### src/rtl/instr_fetch.sv
// ----------------------------------------------------------------------------
// instr_fetch
//
// Purpose:
//   Instruction fetch front end. Issues one instruction-memory request per
//   accepted PC, keeps the PCs of in-flight requests in order, pairs each
//   in-order memory response with its PC and queues {pc, instr} in a small
//   fetch buffer that the decode stage drains with a valid/ready handshake.
//   A redirect (i_flush) empties the buffer and turns every in-flight
//   request into a "discard" credit so that its late response is dropped.
//
// Parameters:
//   BUF_DEPTH        fetch buffer entries and max in-flight requests
//                    (power of two, >= 2)
//
// Ports:
//   i_clk            clock, rising edge
//   i_rst            synchronous active-high reset
//   i_pc             fetch address from the program counter
//   o_pc_stall       high when i_pc was not consumed this cycle
//   o_imem_req       instruction-memory request
//   o_imem_addr      request address (i_pc, combinational)
//   i_imem_gnt       memory grant for the current request
//   i_imem_rvalid    in-order response valid
//   i_imem_rdata     response data (instruction word)
//   o_id_valid       head buffer entry is available to decode
//   o_id_instr       head entry instruction
//   o_id_pc          head entry PC
//   i_id_ready       decode accepts the head entry
//   i_flush          redirect: discard buffered and in-flight fetches
//   o_id_misaligned  head entry is a misaligned-fetch fault
//
// Configuration:
//   IFETCH_ALIGN_CHECK_EN  when defined, a PC with non-zero bits [1:0] is not
//                          sent to memory; once no real request is in flight
//                          a fault entry {pc, instr=0, misaligned=1} is
//                          queued instead. When undefined the PC is passed
//                          through untouched and o_id_misaligned is 0.
// ----------------------------------------------------------------------------
module instr_fetch #(
  parameter int BUF_DEPTH = 2
) (
  input  logic        i_clk,
  input  logic        i_rst,
  input  logic [31:0] i_pc,
  output logic        o_pc_stall,
  output logic        o_imem_req,
  output logic [31:0] o_imem_addr,
  input  logic        i_imem_gnt,
  input  logic        i_imem_rvalid,
  input  logic [31:0] i_imem_rdata,
  output logic        o_id_valid,
  output logic [31:0] o_id_instr,
  output logic [31:0] o_id_pc,
  input  logic        i_id_ready,
  input  logic        i_flush,
  output logic        o_id_misaligned
);

  localparam int PTR_W = $clog2(BUF_DEPTH);
  localparam int CNT_W = $clog2(BUF_DEPTH + 1);
  localparam int SUM_W = CNT_W + 2;

  typedef logic [CNT_W-1:0] cnt_t;
  typedef logic [PTR_W-1:0] ptr_t;

  cnt_t outstanding_q, outstanding_d;
  cnt_t discard_q,     discard_d;
  cnt_t bufCount_q,    bufCount_d;
  ptr_t bufHead_q,     bufHead_d;
  ptr_t bufTail_q,     bufTail_d;
  ptr_t ifHead_q,      ifHead_d;
  ptr_t ifTail_q,      ifTail_d;

  logic [31:0] ifPc_q     [BUF_DEPTH];
  logic [31:0] bufPc_q    [BUF_DEPTH];
  logic [31:0] bufInstr_q [BUF_DEPTH];
`ifdef IFETCH_ALIGN_CHECK_EN
  logic        bufMis_q   [BUF_DEPTH];
`endif

  logic [SUM_W-1:0] inUse;
  logic             credit;
  logic             pcMisaligned;
  logic             accepted;
  logic             misPush;
  logic             rspPending;
  logic             rspTake;
  logic             bufPush;
  logic             bufPop;
  logic             bufNotEmpty;
  logic [31:0]      pushPc;
  logic [31:0]      pushInstr;

  // Credit counts everything that will eventually occupy a buffer slot:
  // live requests, requests whose responses must still be dropped, and
  // entries already queued. A pop in the same cycle returns no credit.
  assign inUse  = SUM_W'(outstanding_q) + SUM_W'(discard_q) + SUM_W'(bufCount_q);
  assign credit = (inUse < SUM_W'(BUF_DEPTH));

`ifdef IFETCH_ALIGN_CHECK_EN
  assign pcMisaligned = |i_pc[1:0];
`else
  assign pcMisaligned = 1'b0;
`endif

  // A misaligned PC never reaches memory. Its fault entry is queued only
  // when no real request is in flight so it lands behind older responses.
  assign o_imem_req  = credit & ~i_flush & ~i_rst & ~pcMisaligned;
  assign o_imem_addr = i_pc;
  assign accepted    = o_imem_req & i_imem_gnt;
  assign misPush     = pcMisaligned & (outstanding_q == '0) & credit & ~i_flush & ~i_rst;
  assign o_pc_stall  = ~(accepted | misPush);

  // A response beat only means something while some request is owed one.
  // Discards are older than live requests, so they are retired first.
  assign rspPending = i_imem_rvalid & ((discard_q != '0) | (outstanding_q != '0));
  assign rspTake    = i_imem_rvalid & ~i_flush & (discard_q == '0) & (outstanding_q != '0);

  assign bufPush   = rspTake | misPush;
  assign pushPc    = rspTake ? ifPc_q[ifHead_q] : i_pc;
  assign pushInstr = rspTake ? i_imem_rdata : 32'h0;

  assign bufNotEmpty = (bufCount_q != '0);
  assign o_id_valid  = bufNotEmpty & ~i_flush;
  assign bufPop      = o_id_valid & i_id_ready;

  // The head entry is forced to zero while the buffer is empty so the
  // decode-side outputs read 0 after reset regardless of stale storage.
  assign o_id_pc    = bufNotEmpty ? bufPc_q[bufHead_q]    : 32'h0;
  assign o_id_instr = bufNotEmpty ? bufInstr_q[bufHead_q] : 32'h0;
`ifdef IFETCH_ALIGN_CHECK_EN
  assign o_id_misaligned = bufNotEmpty & bufMis_q[bufHead_q];
`else
  assign o_id_misaligned = 1'b0;
`endif

  // Next-state for counters and pointers. A flush collapses the buffer and
  // the in-flight PC queue, and converts every owed response (minus a beat
  // arriving in the flush cycle itself) into a discard.
  always_comb begin
    outstanding_d = outstanding_q;
    discard_d     = discard_q;
    bufCount_d    = bufCount_q;
    bufHead_d     = bufHead_q;
    bufTail_d     = bufTail_q;
    ifHead_d      = ifHead_q;
    ifTail_d      = ifTail_q;

    if (i_flush) begin
      discard_d     = discard_q + outstanding_q - cnt_t'(rspPending);
      outstanding_d = '0;
      bufCount_d    = '0;
      bufHead_d     = '0;
      bufTail_d     = '0;
      ifHead_d      = '0;
      ifTail_d      = '0;
    end else begin
      if (i_imem_rvalid && (discard_q != '0)) begin
        discard_d = discard_q - cnt_t'(1);
      end
      outstanding_d = outstanding_q + cnt_t'(accepted) - cnt_t'(rspTake);
      bufCount_d    = bufCount_q + cnt_t'(bufPush) - cnt_t'(bufPop);
      if (bufPush) begin
        bufTail_d = bufTail_q + ptr_t'(1);
      end
      if (bufPop) begin
        bufHead_d = bufHead_q + ptr_t'(1);
      end
      if (accepted) begin
        ifTail_d = ifTail_q + ptr_t'(1);
      end
      if (rspTake) begin
        ifHead_d = ifHead_q + ptr_t'(1);
      end
    end
  end

  // Control state with synchronous reset. Clearing the outstanding and
  // discard counts makes any response to a pre-reset request look like a
  // stray beat, which is then ignored.
  always_ff @(posedge i_clk) begin
    if (i_rst) begin
      outstanding_q <= '0;
      discard_q     <= '0;
      bufCount_q    <= '0;
      bufHead_q     <= '0;
      bufTail_q     <= '0;
      ifHead_q      <= '0;
      ifTail_q      <= '0;
    end else begin
      outstanding_q <= outstanding_d;
      discard_q     <= discard_d;
      bufCount_q    <= bufCount_d;
      bufHead_q     <= bufHead_d;
      bufTail_q     <= bufTail_d;
      ifHead_q      <= ifHead_d;
      ifTail_q      <= ifTail_d;
    end
  end

  // Data storage needs no reset: every read is qualified by the counts.
  always_ff @(posedge i_clk) begin
    if (accepted) begin
      ifPc_q[ifTail_q] <= i_pc;
    end
    if (bufPush) begin
      bufPc_q[bufTail_q]    <= pushPc;
      bufInstr_q[bufTail_q] <= pushInstr;
`ifdef IFETCH_ALIGN_CHECK_EN
      bufMis_q[bufTail_q]   <= misPush;
`endif
    end
  end

endmodule

### config.mk
export PLATFORM = ihp-sg13g2
export DESIGN_NAME = instr_fetch
export DESIGN_NICKNAME = d
export VERILOG_FILES = /design/src/rtl/instr_fetch.sv
export SDC_FILE = /design/constraint.sdc
export NUM_CORES = 1
export LEC_CHECK = 0
export ABC_AREA = 1
export BUFFER_PORTS_ARGS = -buffer_cell sg13g2_buf_2
export CAP_MARGIN = 15
export CORE_ASPECT_RATIO = 1.2
export CORE_UTILIZATION = 25
export DETAILED_ROUTE_END_ITERATION = 8
export PLACE_DENSITY = 0.5
export SLEW_MARGIN = 25
export SYNTH_ARGS = -nofsm -noshare
export SYNTH_HDL_FRONTEND = slang
export SYNTH_SLANG_ARGS = --single-unit
### constraint.sdc
create_clock -name i_clk -period 1.4 [get_ports i_clk]
set_clock_uncertainty 0.1 [all_clocks]
set_input_delay 0.14 -clock i_clk [delete_from_list [all_inputs] [get_ports i_clk]]
set_output_delay 0.14 -clock i_clk [all_outputs]
set_load 0.1 [all_outputs]
# --- After elaboration in Yosys (flattened, before gate mapping) ---
# Memories as Yosys holds them, arrays and structs flattened. A register that Yosys moved wholly into a read port is not among the register bits.
# Index checks and enable logic that the tools add are counted.
# Widths: inputs -> output; s select.
word_totals:
  register_bits: 10
  mem_bits_rw: 192
  out_inout_bits: 100
  wordCells: 60
  mem_count: 3
classes:
  addsub: 13
  n_lt_le_gt_ge: 1
  muxes: 16
  bitwise_logic: 13
  reduce_logical: 7
mem_list:
  columns: ["memory", "words", "width", "read_ports", "rd_clocked_by_memory_dff", "write_ports", "line", "rtl"]
  rows:
  - ["bufInstr_q", 2, 32, 1, 1, 1, "77", "logic [31:0] bufInstr_q [BUF_DEPTH];"]
  - ["bufPc_q", 2, 32, 1, 1, 1, "76", "logic [31:0] bufPc_q [BUF_DEPTH];"]
  - ["ifPc_q", 2, 32, 1, 1, 1, "75", "logic [31:0] ifPc_q [BUF_DEPTH];"]
op_table:
  columns: ["op", "n"]
  rows:
  - ["$mux 32", 4]
  - ["$mux 1", 10]
  - ["$and 1x1->1", 9]
  - ["$reduce_bool 2->1", 4]
  - ["$sub 2x1->2", 3]
  - ["$add 1x1->1 const B", 4]
  - ["$add 2x1->2", 2]
  - ["$add 3x2->4", 1]
  - ["$lt 4x2->1 const B", 1]
  - ["$mux 2", 2]
  - ["$add 2x2->3", 1]
  - ["$not 1->1", 3]
  - ["$add 2x2->2", 1]
  - ["$logic_not 2->1", 1]
  - ["$reduce_or 2->1", 1]
  - ["$sub 2x1->2 const B", 1]
  - ["$logic_and 1x1->1", 1]
  - ["$or 1x1->1", 1]

# --- Depth between registers and ports, before layout ---
# Gate-level depths: netlist of the first run.
logic_depth:
  depth_word: 8
  mapped_depth: 11
  depth_no_buf: 10

# --- Worst setup path before layout of the first run ---
# OpenSTA, ideal clock, no wires.
synth_path:
  kind: "register to register"
  from: "register bufCount_q[1]"
  to: "register bufCount_q[1]"
  setup_ps: 121
  arrival_time_ps: 1464
  required_ps: 1179
  path_slack_ps: -285
  path_stages_with_launch: 8
  synth_period_minus_slack_ps: 1685
  path_cell_list: "dfrbpq_1 -> nor2_1 -> nor2_1 -> nand2_1 -> xnor2_1 -> nor2_1 -> xnor2_1 -> nor2_1"
synth_between:
  elab_chain_cells: 4
synth_lines:
  columns: ["item", "line", "rtl"]
  rows:
  - ["start: declaration", "69", "cnt_t bufCount_q, bufCount_d;"]
  - ["start signal: assignment", "194", "bufCount_q <= bufCount_d;"]
  - ["$reduce_bool 2->1", "124", "assign bufNotEmpty = (bufCount_q != '0);"]
  - ["$and 1x1->1", "125", "assign o_id_valid = bufNotEmpty & ~i_flush;"]
  - ["named net o_id_valid", "52", "output logic o_id_valid,"]
  - ["$and 1x1->1", "126", "assign bufPop = o_id_valid & i_id_ready;"]
  - ["$sub 2x1->2", "163", "bufCount_d = bufCount_q + cnt_t'(bufPush) - cnt_t'(bufPop);"]
# The timed path passes the listed nets, and every way through them passes these cells.
# A chain may end at the register's enable or synchronous reset.

# --- Final worst setup path of the first run ---
layout_path:
  from: "register bufCount_q[1]"
  to: "output port o_id_pc[11]"
layout_between:
  elab_chain_cells: 2
layout_lines:
  columns: ["item", "line", "rtl"]
  rows:
  - ["$reduce_bool 2->1", "124", null]
  - ["$mux 32", "130", "assign o_id_pc = bufNotEmpty ? bufPc_q[bufHead_q] : 32'h0;"]
  - ["end: declaration", "54", "output logic [31:0] o_id_pc,"]
# No other way between the ends.

==> results.md, run 1 <==
* Status: completed
* Final period demand of the worst path at 1.33 ns
* Final period util at 0.953
* Actual slew at the worst max-slew pin at 0.228 ns
* Combinational Power Share at 0.091
* Leak at 2940 nW
* Wl on Metal2 at 20100 um
* Area grow syn2layout at 51.0%
* Grt total ovfl at 0
* FMAX at 0.749 GHz
* GP Congestion at 0.488
* DP HPWL at 27700 um
* Port bufs at 168
* Syn. warnings at 1
* Clock transition at the registers of the reported paths at 0.03 ns
* Worst Reg-to-Reg Cells at 10
* Routed wl Metal4 at 242 um
* Worst Path Arrival at 1.09 ns
* Crit path launch type: register
* I/O pins at 170
* Clock buffer depth at 3
* Max-fanout violation count at 0
* Worst hold slack at 0.0602 ns
* Count leader, synth: dfrbpq_1
* Slew Viols, Final at 0
* Clk Latency, worst-skew pair at 0.25 ns
* Htree depth at 2
* Sequential share of the synthesized area at 0.565
* Via count at 7558
* Pint at 12.9 mW
* Well Taps at 0
* Mean Syn Cell Area at 17.6 um^2
* First-pass GRT wire length at 56000 um
* Die Y-Extent at 326 um
* Max-Slew Margin vs Limit at 0.909
* Clock sink count at 204
* Clock power share at 0.333
* RSZ-0062 raised after global routing: yes
* Yosys reg bits at 204
* Pre-CTS WS at 0.00711 ns
* Setup Viol. Count Final at 0
* Min-Delay Path Depth at 4
* Largest net degree at the start of global routing at 9
* CP max stage delay at 0.19 ns
* Synth area leader: dfrbpq_1
* Top post-synthesis cells by count: dfrbpq_1 (204), o21ai_1 (195), nand2_1 (128), inv_1 (126), a21oi_1 (83)
* VDD IR max at 5.85 mV
* Net Sw Power at 2.76 mW
* Ratio of cells with drive above 1 in the final layout at 0.263
* CP cell instances: nor2_2 -> inv_4 -> buf_16 -> buf_16 -> buf_16 -> o21ai_1 -> a21oi_2 -> buf_16
* Diode count at 0
* Share of power burned in registers at 0.576
* Mapped Area at 17700 um^2
* Final WL at 36400 um
* Metal3 routed WL at 16100 um
* Total power at 15.6 mW
* Crit path max-delay family: buffers and inverters
* # DRC at 0
* Total Die Area at 90600 um^2
* All-Layer GR Usage at 0.0528
* Dpl cell area at 23300 um^2
* Antenna violations before repair at 0
* PwrDens at 585 nW/um^2
* Row cnt at 76
* Switch share at 0.177
* Max-cap violations at 0
* First drt pass iteration count at 4
* Num CTS Buffers at 31
* Number of distinct library cells after synthesis at 27
* Critical Path End Type: output port
* Cell mode on critical path: buf_16
* Vias in the first global route at 8185
* Post-synth top area share at 0.565
* Die Wd at 278 um
* CP max stage cell: dfrbpq_2
* Initial core utilization at 0.254
* WP buf/inv at 5
* Clk root buf: buf_16
* Final ANT Viol Nets at 0
* Design area at 26700 um^2
* Post-Synthesis Cells at 1004
* Placeable Area at 69600 um^2
* CP Max Fanout at 8
* 1st-iter DRT viols at 297
* CP Depth at 8
* Most used DFF post-synth: dfrbpq_1
* Hold Crit Class: input pin to register
* Fin nets at 1579
* Kind of critical path: register to output port
* CTS tree: done
* Critical Path RT at 1.16 ns
* Setup TNS at 0 ns
* Post-route setup slack at 0.0654 ns
* Area contributors post-synth: dfrbpq_1 (57%), o21ai_1 (10%), mux2_1 (8.3%), nand2_1 (5.3%), a21oi_1 (4.3%)
* Routed WL per cell at 24.1 um
* Final Hold Fails at 0
* Vias per inst at 5.01
-- cell usage in the layout (no fill, tap or decap), drive strengths merged --
cell type,synthesis,layout
buf,98,336
tielo,1,1
nand2,147,147
dfrbpq,204,204
nor2,36,36
a221oi,1,1
inv,127,128
a21o,1,1
nand2b,1,1
a21oi,83,83
nand3,4,4
nand3b,1,1
xnor2,5,5
o21ai,195,195
nor2b,6,6
tiehi,1,204
mux2,81,81
dlygate4sd3,0,64
nor3,11,11
and2,1,1
-- repair_timing --
item                                    4_1_cts  5_1_grt
hold endpoints to repair                    124        0
pin swaps                                     5       23
endpoints found under the setup margin       64      165
hold buffers                                 64        0
resized for setup                            80       34
setup buffers                                11        7
-- power groups by stage --
stage / Clock [mW] / Combinational, mW / Sequential [mW]
after global routing: 5.55 / 1.59 / 9.05
after CTS: 5.32 / 1.42 / 9.01
after global placement: 0 / 1.24 / 9.06
after floorplan: 0 / 0.941 / 9.03
final: 5.20 / 1.42 / 9.00
after detailed placement: 0 / 1.27 / 9.07
-- path summary, 6_finish.rpt --
kind	end	from	slack (ns)
worst max-delay path	o_id_pc[11]	bufCount_q[1]	0.07
worst min-delay path	discard_q[0]	i_rst	0.06
worst max register to register	ifPc_q[0][3]	outstanding_q[0]	0.07
worst min register to register	ifPc_q[0][9]	ifPc_q[0][9]	0.20
-- routing by layer --
metal | up-vias | part of all wire | track usage
Metal5 | - | 0 | 0
Metal4 | 0 | 0.0067 | 0
Metal3 | 54 | 0.44 | 0.0858
Metal2 | 3289 | 0.55 | 0.129
Metal1 | 4215 | - | -
-- kinds of logic (layout without fill, tap and decap cells) --
logic type / after synthesis / count (layout) / synth area share
mux: 81 / 81 / 0.0831
compound gates: 280 / 280 / 0.144
xor+xnor: 5 / 5 / 0.00411
other cells: 2 / 205 / 0.000821
buf+inv: 225 / 528 / 0.110
flops: 204 / 204 / 0.565
simple gates: 207 / 207 / 0.0922
-- cell type report --
class,instances,area [um^2]
repair buffers,367,6880
multi-input cells,573,6110
fillers,4272,42900
inverters,127,708
flip-flops and latches,204,10000
tie cells,205,1490
clock buffers,33,1500
clock inverters,1,10.9
-- state kept, by name, indices dropped and copies added (netlist names), named ones only --
register       count
ifHead_q           1
outstanding_q      2
ifPc_q            64
bufTail_q          1
bufHead_q          1
bufPc_q           64
discard_q          2
bufCount_q         2
ifTail_q           1
bufInstr_q        64
-- worst register-to-register path, stage by stage (launching register included) --
cell and delay (ns):
dfrbpq_2 0.20, nor2_1 0.06, nor2_1 0.06, nor2_1 0.07
nand3_1 0.10, buf_2 0.10, nor2_2 0.15, buf_8 0.14
buf_2 0.09, nand2_1 0.05, o21ai_1 0.05
-- stage by stage --
| step | std cells | utilization |
|---|---|---|
| after detailed placement | 1396 | 0.334 |
| final | 1510 | 0.383 |
| after global routing | 1510 | 0.383 |
| after floorplan | 1207 | - |
| after global placement | 1396 | 0.334 |
| after CTS | 1505 | 0.380 |
(Power assumes the default switching activity.)
==> run 2: changes to the inputs <==
--- a/config.mk
+++ b/config.mk
@@ -10,6 +10,7 @@
 export CAP_MARGIN = 15
 export CORE_ASPECT_RATIO = 1.2
 export CORE_UTILIZATION = 25
+export CTS_BUF_LIST = sg13g2_buf_8
 export DETAILED_ROUTE_END_ITERATION = 8
 export PLACE_DENSITY = 0.5
 export SLEW_MARGIN = 25
==> results.md, run 2 (synthesized netlist as in run 1, its figures left out) <==
* Hold_sp: i_flush
* Htree depth at 2
* Placed cells at 1396
* CP max stage cell: dfrbpq_2
* All-Layer GR Usage at 0.0527
* Leak at 2950 nW
* Clock transition at the registers of the reported paths at 0.04 ns
* 1st-iter DRT viols at 302
* Placeable Area at 69600 um^2
* Routed WL per cell at 24.0 um
* CTS tree: done
* Vias per inst at 4.99
* I/O pins at 170
* DP HPWL at 27700 um
* First-pass GRT wire length at 55800 um
* Vias in the first global route at 8184
* CP max stage delay at 0.19 ns
* FMAX at 0.733 GHz
* Port bufs at 168
* Row cnt at 76
* PwrDens at 522 nW/um^2
* Diode count at 0
* Finished Layout Cells at 1515
* Final WL at 36400 um
* CP cell instances: nor2_2 -> inv_4 -> buf_16 -> buf_16 -> buf_16 -> o21ai_1 -> a21oi_2 -> buf_16
* Max-cap violations at 0
* CP startpoint: bufCount_q[1]
* Most common cell after layout, fill and taps aside: tiehi
* Top flop regs: bufInstr_q x64, bufPc_q x64, ifPc_q x64
* Die Wd at 278 um
* Setup Viol. Count Final at 0
* Well Taps at 0
* Final ANT Viol Nets at 0
* Max-Slew Margin vs Limit at 0.908
* Clock sink count at 204
* Critical Path RT at 1.16 ns
* Status: completed
* # DRC at 0
* Clk Latency, worst-skew pair at 0.27 ns
* Num CTS Buffers at 31
* First drt pass iteration count at 4
* Max-fanout violation count at 0
* Commonest cells after routing, fill and taps aside: tiehi (204), dfrbpq_1 (200), o21ai_1 (195)
* Initial core utilization at 0.254
* Critical Path End Type: output port
* Worst Path Arrival at 1.12 ns
* Antenna violations before repair at 0
* Die Y-Extent at 326 um
* VDD IR max at 4.89 mV
* Fin nets at 1582
* Slew Viols, Final at 0
* Clock buffer depth at 3
* Final period util at 0.974
* CP Max Fanout at 8
* Ratio of cells with drive above 1 in the final layout at 0.264
* R2R Path Start: discard_q[1]
* Kind of critical path: register to output port
* Actual slew at the worst max-slew pin at 0.230 ns
* Area grow syn2layout at 48.3%
* Cell mode on critical path: buf_16
* Total power at 13.7 mW
* Final Hold Fails at 0
* Grt total ovfl at 0
* Via count at 7554
* Clk root buf: buf_8
* Final period demand of the worst path at 1.36 ns
* Crit path launch type: register
* Hold Crit Class: input pin to register
* GP Congestion at 0.488
* Total Die Area at 90600 um^2
* Largest net degree at the start of global routing at 9
* RSZ-0062 raised after global routing: yes
## run 2: path summary, 6_finish.rpt
path                            cells past startpoint  slack, ns             to
worst max-delay path                                8       0.04    o_id_pc[11]
worst min-delay path                                3       0.05   discard_q[1]
worst max register to register                     10       0.06  ifPc_q[0][14]
worst min register to register                      2       0.20   ifPc_q[0][7]
## run 2: where the power goes
| part | switching (mW) | internal (mW) |
|---|---|---|
| Combinational | 0.874 | 0.565 |
| Sequential | 0.129 | 8.86 |
| Clock | 1.50 | 1.74 |
| Total | 2.50 | 11.2 |
## run 2: per-layer routing
layer / share of wire / wire length, um / global-route usage
Metal5: 0 / 0 / 0
Metal4: 0.0071 / 257 / 0
Metal3: 0.44 / 16000 / 0.0857
Metal2: 0.55 / 20100 / 0.129
## run 2: metrics by stage
stage / TNS (ns) / worst slack [ns] / hold WS [ns] / util / cell area, um^2
after floorplan: -3.90 / -0.0966 / 0.133 / - / 19300
after global placement: 0 / 0.0340 / 0.190 / 0.334 / 23300
after detailed placement: 0 / 0.00711 / 0.194 / 0.334 / 23300
after CTS: -1.22 / -0.0607 / 0.0142 / 0.369 / 25700
after global routing: -2.70 / -0.0889 / 0.0148 / 0.376 / 26200
final: 0 / 0.0365 / 0.0512 / 0.376 / 26200
## run 2: cell type report
type	instances	area, um^2
Fill cell	4322	43400
Sequential cell	204	10000
Timing Repair Buffer	370	7100
Multi-Input combinational cell	573	6120
Tie cell	205	1490
Clock buffer	33	778
Inverter	127	708
Clock inverter	3	18.1
## run 2: repair_timing
action | in CTS | in global routing
hold buffers | 65 | 0
setup buffers | 7 | 12
resized for setup | 81 | 47
pin swaps | 7 | 30
setup endpoints to repair | 64 | 178
hold endpoints to repair | 129 | 0
## run 2: critical path: cells and delay by family, from the launching register on
kind                   cells  cell delay (ns)
AOI/OAI and AO/OA          2             0.14
buffers and inverters      5             0.42
DFF                        1             0.19
and+or+nand+nor            1             0.09
